File: config.mk
export PLATFORM = ihp-sg13g2
export DESIGN_NAME = store_buffer_be
export DESIGN_NICKNAME = d
export VERILOG_FILES = /design/src/rtl/store_buffer_be.sv
export SDC_FILE = /design/constraint.sdc
export NUM_CORES = 1
export LEC_CHECK = 0
export BUFFER_PORTS_ARGS = -buffer_cell sg13g2_buf_2
export CORE_UTILIZATION = 40
export DETAILED_ROUTE_END_ITERATION = 10
export PLACE_DENSITY_LB_ADDON = 0.15
export SETUP_SLACK_MARGIN = 0.5
export SLEW_MARGIN = 20
export SYNTH_ARGS = -nofsm -noshare
export SYNTH_HDL_FRONTEND = slang
export SYNTH_SLANG_ARGS = --single-unit
File: constraint.sdc
create_clock -name clk -period 2.45 [get_ports clk]
set_input_delay 0.1225 -clock clk [delete_from_list [all_inputs] [get_ports clk]]
set_output_delay 0.1225 -clock clk [all_outputs]
set_load 0.1 [all_outputs]
File: src/rtl/store_buffer_be.sv
// store_buffer_be: byte-masked store buffer for the data-memory stage.
// Circular FIFO of word-addressed entries. A store can merge into the
// youngest entry, loads are forwarded per byte lane with the youngest
// entry winning, and the head entry drains to the cache via valid/ready.
module store_buffer_be #(
    parameter int N_LINES   = 4,
    parameter int REG_WIDTH = 32,
    parameter int VA_WIDTH  = 32
) (
    input  logic                         clk,
    input  logic                         rst,
    input  logic                         i_is_store,
    input  logic [VA_WIDTH-1:0]          i_st_addr,
    input  logic [1:0]                   i_st_size,
    input  logic [REG_WIDTH-1:0]         i_st_data,
    input  logic                         i_is_load,
    input  logic [VA_WIDTH-1:0]          i_ld_addr,
    input  logic [1:0]                   i_ld_size,
    input  logic                         i_drain,
    output logic                         o_fwd_hit,
    output logic                         o_fwd_partial,
    output logic [REG_WIDTH-1:0]         o_fwd_data,
    output logic                         o_misaligned,
    output logic                         o_stall,
    output logic                         o_full,
    output logic                         o_empty,
    output logic                         o_commit_valid,
    output logic [VA_WIDTH-1:0]          o_commit_addr,
    output logic [REG_WIDTH-1:0]         o_commit_data,
    output logic [(REG_WIDTH/8)-1:0]     o_commit_be,
    input  logic                         i_commit_ready
);
    localparam int N_BYTES   = REG_WIDTH / 8;
    localparam int OFF_WIDTH = $clog2(N_BYTES);
    localparam int PW        = $clog2(N_LINES);
    localparam int CW        = PW + 1;

    // Byte-lane mask for a size code, placed at the given byte offset.
    function automatic logic [N_BYTES-1:0] lane_mask(input logic [1:0] sz,
                                                     input logic [OFF_WIDTH-1:0] off);
        logic [N_BYTES-1:0] base;
        case (sz)
            2'd0:    base = N_BYTES'(1);
            2'd1:    base = N_BYTES'(3);
            default: base = '1;
        endcase
        return base << off;
    endfunction

    function automatic logic is_misaligned(input logic [1:0] sz,
                                           input logic [OFF_WIDTH-1:0] off);
        return (sz == 2'd3) || ((sz == 2'd1) && off[0]) || ((sz == 2'd2) && (off != '0));
    endfunction

    logic [VA_WIDTH-1:0]  r_addr  [N_LINES];
    logic [REG_WIDTH-1:0] r_data  [N_LINES];
    logic [N_BYTES-1:0]   r_be    [N_LINES];
    logic [N_LINES-1:0]   r_valid;
    logic [PW-1:0]        r_head;
    logic [PW-1:0]        r_tail;
    logic [CW-1:0]        r_count;

    logic                 w_full, w_empty;
    logic [OFF_WIDTH-1:0] w_st_off, w_ld_off;
    logic [VA_WIDTH-1:0]  w_st_word, w_ld_word;
    logic [N_BYTES-1:0]   w_st_mask, w_ld_mask;
    logic [REG_WIDTH-1:0] w_st_wdata, w_st_bitmask;
    logic                 w_st_mis, w_ld_mis;
    logic                 w_st_ok, w_coalesce, w_push, w_pop, w_st_stall;
    logic [PW-1:0]        w_youngest;
    logic [N_BYTES-1:0]   w_cov, w_ld_cov;
    logic [REG_WIDTH-1:0] w_fwd_raw;
    logic                 w_ld_ok, w_ld_partial;

    // Store/load decode: word address, lane mask, lane-placed data, alignment.
    always_comb begin
        w_st_off     = i_st_addr[OFF_WIDTH-1:0];
        w_ld_off     = i_ld_addr[OFF_WIDTH-1:0];
        w_st_word    = {i_st_addr[VA_WIDTH-1:OFF_WIDTH], {OFF_WIDTH{1'b0}}};
        w_ld_word    = {i_ld_addr[VA_WIDTH-1:OFF_WIDTH], {OFF_WIDTH{1'b0}}};
        w_st_mask    = lane_mask(i_st_size, w_st_off);
        w_ld_mask    = lane_mask(i_ld_size, w_ld_off);
        w_st_wdata   = i_st_data << {w_st_off, 3'b000};
        w_st_mis     = is_misaligned(i_st_size, w_st_off);
        w_ld_mis     = is_misaligned(i_ld_size, w_ld_off);
        w_st_bitmask = '0;
        for (int unsigned b = 0; b < N_BYTES; b++)
            w_st_bitmask[8*b +: 8] = {8{w_st_mask[b]}};
    end

    // Store acceptance: coalesce into youngest (never the head), else enqueue, else stall.
    always_comb begin
        w_full     = (r_count == CW'(N_LINES));
        w_empty    = (r_count == '0);
        w_youngest = r_tail - PW'(1);
        w_st_ok    = i_is_store && !w_st_mis;
        w_coalesce = w_st_ok && !i_drain && (r_count >= CW'(2)) &&
                     (r_addr[w_youngest] == w_st_word);
        w_push     = w_st_ok && !w_coalesce && !w_full && !i_drain;
        w_st_stall = w_st_ok && !w_coalesce && !w_push;
        w_pop      = !w_empty && i_commit_ready;
    end

    // Per-lane forwarding: walk entries oldest to youngest so younger bytes overwrite.
    always_comb begin
        logic [PW-1:0] idx;
        idx       = '0;
        w_cov     = '0;
        w_fwd_raw = '0;
        for (int unsigned k = 0; k < N_LINES; k++) begin
            idx = r_head + PW'(k);
            if (r_valid[idx] && (r_addr[idx] == w_ld_word)) begin
                for (int unsigned b = 0; b < N_BYTES; b++) begin
                    if (r_be[idx][b]) begin
                        w_cov[b]           = 1'b1;
                        w_fwd_raw[8*b +: 8] = r_data[idx][8*b +: 8];
                    end
                end
            end
        end
        w_ld_ok      = i_is_load && !w_ld_mis;
        w_ld_cov     = w_cov & w_ld_mask;
        w_ld_partial = w_ld_ok && (w_ld_cov != '0) && (w_ld_cov != w_ld_mask);
        o_fwd_hit    = w_ld_ok && (w_ld_cov == w_ld_mask);
        o_fwd_partial = w_ld_partial;
        o_fwd_data   = '0;
        if (w_ld_ok) begin
            for (int unsigned b = 0; b < N_BYTES; b++)
                if (w_ld_cov[b]) o_fwd_data[8*b +: 8] = w_fwd_raw[8*b +: 8];
        end
    end

    // Status and commit-port outputs, always reflecting the head entry.
    always_comb begin
        o_misaligned   = (i_is_store && w_st_mis) || (i_is_load && w_ld_mis);
        o_stall        = w_st_stall || w_ld_partial;
        o_full         = w_full;
        o_empty        = w_empty;
        o_commit_valid = !w_empty;
        o_commit_addr  = r_addr[r_head];
        o_commit_data  = r_data[r_head];
        o_commit_be    = r_be[r_head];
    end

    // Buffer state update: pop at head, push at tail, or merge into youngest.
    always_ff @(posedge clk) begin
        if (rst) begin
            r_head  <= '0;
            r_tail  <= '0;
            r_count <= '0;
            r_valid <= '0;
            for (int unsigned i = 0; i < N_LINES; i++) begin
                r_addr[i] <= '0;
                r_data[i] <= '0;
                r_be[i]   <= '0;
            end
        end else begin
            if (w_pop) begin
                r_valid[r_head] <= 1'b0;
                r_head          <= r_head + PW'(1);
            end
            if (w_push) begin
                r_valid[r_tail] <= 1'b1;
                r_addr[r_tail]  <= w_st_word;
                r_data[r_tail]  <= w_st_wdata;
                r_be[r_tail]    <= w_st_mask;
                r_tail          <= r_tail + PW'(1);
            end
            if (w_coalesce) begin
                r_data[w_youngest] <= (r_data[w_youngest] & ~w_st_bitmask) |
                                      (w_st_wdata & w_st_bitmask);
                r_be[w_youngest]   <= r_be[w_youngest] | w_st_mask;
            end
            r_count <= r_count + CW'(w_push) - CW'(w_pop);
        end
    end

endmodule

==> impl_metrics.ini, run 1 <==
[setup_path]
crit_path_start = r_head[0]$_SDFFE_PP0P_
r2r_start = r_tail[1]$_SDFFE_PP0P_
start_kind = flip-flop
path_class = reg2out
cp_data_required_time_ps = 2330
worstSetupEndpointType = output port
crit_fanout = 8
worstPathArrival_ps = 2820

[die]
core_um2 = 117000
nWellTaps = 0
die_y_um = 379
die_w_um = 379
io-pin-count = 213
rows = 90
die-area_um2 = 144000
initial_core_util_pct = 40.5

[sta]
slew_viol_final = 0
fmax_ghz = 0.340
worst_pin_slew_ps = 707
setup_ws_ps = -492
drv_fanout = 0
max_slew_margin_pct = 71.8
hold_viol_final = 0
period_needed_ps = 2940
grt_setup_unrepaired = yes
period_share_pct = 120
setup_viol = 305
finalClockSkew_ps = 24.8

[cells_and_area]
area_growth_syn_to_layout_pct = 29.2
final_nets = 3683
multi_input_area_um2 = 28700
seq_area_um2 = 13600
final_cell_mix = 339 x buf_1, 277 x tiehi, 273 x buf_2, 273 x dfrbpq_1, 264 x mux2_1
drive_gt1_share_pct = 23.7
final_area_um2 = 61300
fill_cells = 6458
diodes = 0
final_common_cell = buf_1

[synth]
ys_ff_latch = 277
synth.area.mux_share_pct = 29.2
syn_area_um2 = 47500
synth_comb_area_leader = multiplexers
yosysUniqueCellTypes = 38
synthSimpleGateAreaFrac_pct = 15.6
ys.warnings.count = 1
seq_area_frac_synth_pct = 28.6
synth_xor_area_share_pct = 4.10
post_synth.cell_area_avg_um2 = 16.2
synth_flop_cell = dfrbpq_1
synth-compound-area-share_pct = 9.37
syn_inst = 2925

[global_routing]
grt_overflow = 0
gr-usage-all-layers_pct = 12.1
grt_start_max_net_pins = 9
grt_first_pass_wirelength_um = 198000
antenna_found_initial = 0
grt_pass1_vias = 24017

[place]
place_congestion = 0.574
io_buffers = 210
place_ws_ps = -268
place_area_um2 = 54100
hpwlAfterDp_um = 110000

[detailed_routing]
avgRoutedWirePerCell_um = 38.4
remaining_drc_errors = 0
ant_nets = 0
firstDrtPassIters = 5
drt_wl_total_um = 138000
drt_iter0_markers = 1453
vias_per_cell = 6.66
vias = 23844

[cts]
clock-root-buffer = buf_16
clockBufferDepth = 3
clkTransAtPathRegs_ps = 30
cts_tree = done
cts_max_level = 3
clkLatencyLatePin_ps = 300
cts_buffers = 44
numClockSinks = 277

[run_status]
status = finished, violations left
violations = setup timing

[min_path]
hp-class = in2reg
hp-start = i_st_addr[4]

[pwr]
leakagePower_nw = 4000
cellPowerDensity_nw_per_um2 = 213
vdd_drop_max_mv = 6.94

[run]
cap_viol_max_count = 0
## worst max-delay path: stages (launching register included)
cell and delay, ps:
dfrbpq_2 210, buf_16 100, buf_2 130, mux2_2 230, xnor2_1 160, nor4_2 160
nand4_1 160, a221oi_1 190, buf_2 170, buf_1 90, and4_1 160, nor4_2 70
nor2b_1 70, buf_2 110, nand2b_1 100, buf_8 120, a21oi_2 160, buf_16 140
## layout make-up
cell class / count / share of cell area (%)
Timing Repair Buffer: 911 / 22.8
Tie cell: 279 / 3.30
Multi-Input combinational cell: 1910 / 46.7
Inverter: 154 / 1.38
Clock buffer: 50 / 3.66
Sequential cell: 277 / 22.1
## routing by layer
layer	vias up	GRT usage [%]	wire length, um
Metal5	-	0	251
Metal4	27	0.555	5700
Metal1	11576	-	-
Metal2	11492	28.1	67800
Metal3	749	20.4	63900
## timing repair
item / CTS / global route
endpoints found under the setup margin: 334 / 317
endpoints found under the hold margin: 16 / 3
pin swaps: 208 / 110
setup buffers: 68 / 47
resized for setup: 300 / 132
hold buffers: 19 / 3
## report_power, final
| part | internal, mW | switching, mW |
|---|---|---|
| logic | 1.30 | 0.996 |
| registers | 6.18 | 0.0413 |
| clock network | 2.94 | 1.58 |
| total | 10.4 | 2.61 |
## synthesized netlist by cell type, types with 67 or more instances
cell type | count | share of area (%)
a21oi_1 | 151 | 2.9
xnor2_1 | 128 | 3.9
dfrbpq_1 | 277 | 29
o21ai_1 | 163 | 3.1
buf_2 | 67 | 1.3
buf_1 | 430 | 6.6
nand2_1 | 258 | 3.9
nand2b_1 | 135 | 2.6
mux2_1 | 265 | 10
inv_1 | 153 | 1.8
a22oi_1 | 123 | 2.8
mux4_1 | 236 | 19
## path summary, 6_finish.rpt
path | endpoint | slack, ps | cells after the start
worst max register to register | r_data[1][10]$_SDFFCE_PN0P_ | -220 | 17
worst min-delay path | r_addr[3][2]$_DFFE_PP_ | 60 | 3
worst max-delay path | o_fwd_data[31] | -490 | 17
worst min register to register | r_addr[2][2]$_SDFFCE_PN0P_ | 340 | 2
## state kept, by name, summed over array words and instances (netlist names), named ones only
signal	flops
r_addr	120
r_be	16
r_valid	4
r_data	128
r_count	3
r_tail	2
r_head	2
## through the flow
step / power [mW] / hold slack (ps) / setup TNS (ps) / utilization [%] / instances
finish: 13.0 / 57.3 / -57720 / 52.4 / 3581
global route: 13.3 / 3.65 / -101030 / 52.4 / 3581
CTS: 12.9 / 2.41 / -41600 / 51.0 / 3531
detailed placement: 8.38 / 324 / -34060 / 46.2 / 3394
global placement: 8.36 / 327 / -26330 / 46.2 / 3394
floorplan: 7.88 / 306 / -959 / - / 3202
## cells by family after synthesis
| family | Yosys count |
|---|---|
| simple gates | 817 |
| buf+inv | 736 |
| compound gates | 456 |
| mux | 503 |
| xor+xnor | 134 |
| other cells | 2 |
| flops | 277 |
Power figures use the tool's default switching activity.
==> run 2: changes to the inputs <==
clock period = 2.55 ns   (was 2.45 ns; I/O delays follow)
==> impl_metrics.ini, run 2 (synthesized netlist as in run 1, its figures left out) <==
[run_status]
status = finished, violations left
violations = setup timing

[setup_path]
ff2ff_setup_slack_ps = 50
start_kind = flip-flop
cp_data_required_time_ps = 2420
crit_fanout = 8
worstSetupEndpointType = output port
worstPathArrival_ps = 2910
path_class = reg2out

[cts]
clkLatencyLatePin_ps = 290
cts_max_level = 3
cts_tree = done
clkTransAtPathRegs_ps = 30
cts_buffers = 44
numClockSinks = 277
clock-root-buffer = buf_16
clockBufferDepth = 3

[sta]
setup_ws_ps = -485
period_needed_ps = 3030
finalClockSkew_ps = 12.3
slew_viol_final = 0
fin_hold_ws_ps = 59.8
worst_pin_slew_ps = 650
setup_viol = 35
period_share_pct = 119
drv_fanout = 0
fmax_ghz = 0.330
hold_viol_final = 0
grt_setup_unrepaired = yes
max_slew_margin_pct = 74.1

[detailed_routing]
routed-wl-metal3_um = 66500
ant_nets = 0
remaining_drc_errors = 0
drt_iter0_markers = 1738
vias_per_cell = 6.63
vias = 22989
wl_metal4_um = 5350
firstDrtPassIters = 5
wl_metal2_um = 64100
drt_wl_total_um = 136000
avgRoutedWirePerCell_um = 39.3

[place]
place_congestion = 0.602
place_inst = 3320
hpwlAfterDp_um = 110000
io_buffers = 210

[pwr]
power_frac_seq_pct = 48.2
p_comb_share_pct = 17.1
power_frac_clock_pct = 34.7
swShare_pct = 19.8
cellPowerDensity_nw_per_um2 = 207
power_mw = 12.4
vdd_drop_max_mv = 19.1
switching_power_mw = 2.45
leakagePower_nw = 4050
intPower_mw = 9.95

[min_path]
hp-class = in2reg

[cells_and_area]
reg_top3 = r_data (128), r_addr (120), r_be (16)
area_growth_syn_to_layout_pct = 26.1
drive_gt1_share_pct = 22.7
final_nets = 3570
final_cell_mix = 277 x tiehi, 273 x dfrbpq_1, 270 x buf_2
largest-register = r_data
largest_register_ffs = 128
instances_no_fill = 3468
final_common_cell = tiehi
diodes = 0
final_core_util_pct = 51.1

[global_routing]
gr-usage-all-layers_pct = 12.0
grt_pass1_vias = 23862
grt_start_max_net_pins = 9
grt_overflow = 0
grt_first_pass_wirelength_um = 196000
antenna_found_initial = 0

[die]
die_w_um = 379
nWellTaps = 0
io-pin-count = 213
die-area_um2 = 144000
initial_core_util_pct = 40.5
core_um2 = 117000
die_y_um = 379
rows = 90

[run]
cap_viol_max_count = 0
[run 2: repair_timing]
item / CTS / global route
setup endpoints to repair: 333 / 309
gates resized for setup: 301 / 105
setup buffers: 68 / 20
hold endpoints to repair: 9 / 0
pin swaps: 203 / 75
cloned: 0 / 0
hold buffers: 10 / 0
[run 2: final timing paths]
check | start | endpoint | cells after the start
hold / removal | i_st_addr[14] | r_addr[3][12]$_DFFE_PP_ | 3
setup reg to reg | r_tail[1]$_SDFFE_PP0P_ | r_data[1][10]$_SDFFCE_PN0P_ | 17
hold reg to reg | r_addr[0][26]$_SDFFCE_PN0P_ | r_addr[0][26]$_SDFFCE_PN0P_ | 2
setup / recovery | flip-flop | o_stall | 16
[run 2: critical path, cell delays in order (launching register included)]
cell	delay (ps)
dfrbpq_2	200
buf_16	90
mux2_1	180
xnor2_1	220
nand4_1	180
a221oi_1	250
buf_2	140
nand4_1	130
buf_4	130
nor4_1	180
buf_2	140
nor4_2	50
buf_1	120
a22oi_1	160
a221oi_1	140
a21o_2	200
buf_16	100
[run 2: cell type report]
class,count,area (um2)
fillers,6522,57200
flip-flops and latches,277,13600
multi-input cells,1910,28500
repair buffers,798,12700
inverters,154,846
tie cells,279,2020
clock buffers,50,2250
[run 2: layer usage]
| metal | vias up | GRT usage [%] | part of all wire (%) |
|---|---|---|---|
| Metal1 | 11358 | - | - |
| Metal3 | 702 | 21.5 | 49 |
| Metal2 | 10901 | 26.6 | 47 |
| Metal5 | - | 0.0618 | 0.27 |
| Metal4 | 28 | 0.320 | 3.9 |
[run 2: metrics by stage]
step	setup slack (ps)	cell area (um2)	TNS (ps)
final	-485	59900	-14200
after global routing	-666	59900	-22290
after detailed placement	-370	53300	-13670
after global placement	-198	53200	-4700
after floorplan	-64.8	49700	-64.8
after CTS	-478	58800	-14740
[run 2: power by group through the flow]
stage          logic, mW  registers [mW]  clock network [mW]
6_report            2.12            5.98                4.31
5_1_grt             2.21            5.98                4.49
2_1_floorplan       1.56            5.99                   0
3_5_place_dp        1.97            6.03                   0
3_3_place_gp        1.96            6.03                   0
4_1_cts             2.08            5.98                4.32
==> run 3: changes to the inputs <==
PLACE_DENSITY = 0.63   (was not set)
PLACE_DENSITY_LB_ADDON = not set   (was 0.15)
SETUP_SLACK_MARGIN = not set   (was 0.5)
TNS_END_PERCENT = 30   (was not set)
==> impl_metrics.ini, run 3 (synthesized netlist as in run 1, its figures left out) <==
[run_status]
status = finished, violations left
violations = setup timing

[die]
io-pin-count = 213
core_um2 = 117000
initial_core_util_pct = 40.5
rows = 90
nWellTaps = 0
die_w_um = 379
die-area_um2 = 144000
die_y_um = 379

[detailed_routing]
avgRoutedWirePerCell_um = 36.4
ant_nets = 0
vias_per_cell = 6.66
firstDrtPassIters = 5
drt_wl_total_um = 125000
wl_metal4_um = 6160
wl_metal2_um = 59500
vias = 22799
routed-wl-metal3_um = 58700
drt_iter0_markers = 1676
remaining_drc_errors = 0

[sta]
fmax_ghz = 0.337
worst_pin_slew_ps = 434
period_share_pct = 117
finalClockSkew_ps = 18.8
setup_viol = 35
grt_setup_unrepaired = yes
drv_fanout = 0
max_slew_margin_pct = 82.7
hold_viol_final = 0
fin_setup_tns_ps = -12410
setup_ws_ps = -421
slew_viol_final = 0
period_needed_ps = 2970

[cells_and_area]
final_common_cell = buf_2
final_cell_mix = 294 x buf_2, 277 x tiehi, 277 x buf_1
final_nets = 3527
reg_top3 = r_data (128), r_addr (120), r_be (16)
instances_no_fill = 3425
area_growth_syn_to_layout_pct = 18.1
largest-register = r_data
drive_gt1_share_pct = 17.3
diodes = 0
final_core_util_pct = 47.9
largest_register_ffs = 128

[setup_path]
start_kind = flip-flop
cp_slowest_cell = nand4_1
r2r_start = r_tail[1]$_SDFFE_PP0P_
crit_chain = buf_8, mux2_1, xnor2_1, or4_1, a221oi_1, nand4_1, buf_4, buf_1, nor4_2, buf_2, nor4_2, buf_1, a22oi_1, buf_2, inv_1, nor3_2, buf_8, buf_16
path_class = reg2out
worstRegToRegCells = 15
max_stage_delay_ps = 270
crit_fanout = 7
ff2ff_setup_slack_ps = 140
worstPathArrival_ps = 2840
cp_data_required_time_ps = 2420
worstSetupEndpointType = output port
reg2reg_to = r_data[0][13]$_SDFFCE_PN0P_

[place]
place_congestion = 0.590
hpwlAfterDp_um = 101000
place_ws_ps = -359
io_buffers = 210
place_inst = 3325

[pwr]
vdd_drop_max_mv = 9.33
power_mw = 12.3
cellPowerDensity_nw_per_um2 = 220
leakagePower_nw = 4190

[cts]
numClockSinks = 277
clock-root-buffer = buf_16
clkLatencyLatePin_ps = 290
cts_buffers = 44
cts_max_level = 3
clockBufferDepth = 3
cts_tree = done
clkTransAtPathRegs_ps = 30

[min_path]
hp-start = i_st_addr[11]
hold-path-endpoint = r_addr[3][9]$_DFFE_PP_
hold-path-cell-count = 3
hp-class = in2reg

[global_routing]
grt_start_max_net_pins = 9
grt_overflow = 0
antenna_found_initial = 0
gr-usage-all-layers_pct = 10.9
grt_pass1_vias = 22907
grt_first_pass_wirelength_um = 180000

[run]
cap_viol_max_count = 0
-- run 3: cell types whose count changed in the layout (fill, tap and decap cells not counted), moves of 4 or more --
cell | before | now
a21oi_1 | 88 | 123
nor4_2 | 20 | 24
buf_4 | 30 | 49
nand2_1 | 160 | 257
buf_2 | 270 | 294
buf_1 | 267 | 277
buf_16 | 163 | 92
nor4_1 | 31 | 27
dlygate4sd3_1 | 10 | 18
a21oi_2 | 67 | 32
buf_8 | 108 | 75
nand2_2 | 98 | 1
-- run 3: worst max-delay path: cells and delay by family, from the launching register on --
kind,cells,cell delay (ps)
compound gates,2,350
simple gates,5,760
mux,1,180
flops,1,190
buf+inv,9,880
xor+xnor,1,190
-- run 3: cell type report --
class                   count  area (um2)
repair buffers            755        9380
clock buffers              50        2250
multi-input cells        1910       28000
flip-flops and latches    277       13600
fillers                  6738       61000
inverters                 154         844
tie cells                 279        2020
-- run 3: metrics by stage --
stage	cell area, um2	hold slack [ps]
floorplan	49500	306
global placement	52400	316
detailed placement	52400	313
CTS	55400	2.02
global route	56100	2.58
finish	56100	65.6
-- run 3: worst max path at each step --
| stage | start | endpoint | slack, ps | cells past startpoint |
|---|---|---|---|---|
| after floorplan | flip-flop | o_fwd_data[0] | -240 | 13 |
| after global placement | flip-flop | o_fwd_data[1] | -220 | 18 |
| after detailed placement | r_head[0]$_SDFFE_PP0P_ | o_fwd_data[1] | -360 | 17 |
| after CTS | flip-flop | o_fwd_data[27] | -480 | 16 |
| after global routing | flip-flop | o_fwd_hit | -610 | 20 |
| final | flip-flop | o_fwd_hit | -420 | 18 |
-- run 3: report_power, final --
| part | internal [mW] | switching, mW | total [mW] |
|---|---|---|---|
| sequential | 5.94 | 0.0389 | 5.98 |
| combinational | 1.13 | 0.894 | 2.03 |
| clock | 2.82 | 1.48 | 4.31 |
-- run 3: per-layer routing --
layer	GRT usage, %	vias to the layer above	share of wire [%]
Metal1	-	11256	-
Metal4	0.544	25	4.9
Metal5	0.0571	-	0.37
Metal3	18.6	758	47
Metal2	25.1	10760	48
-- run 3: repair_timing --
action                                  4_1_cts  5_1_grt
setup buffers                                20       21
endpoints found under the setup margin       88      288
endpoints found under the hold margin        12       10
hold buffers                                 10        8
pin swaps                                    42       53
resized for setup                            87       46
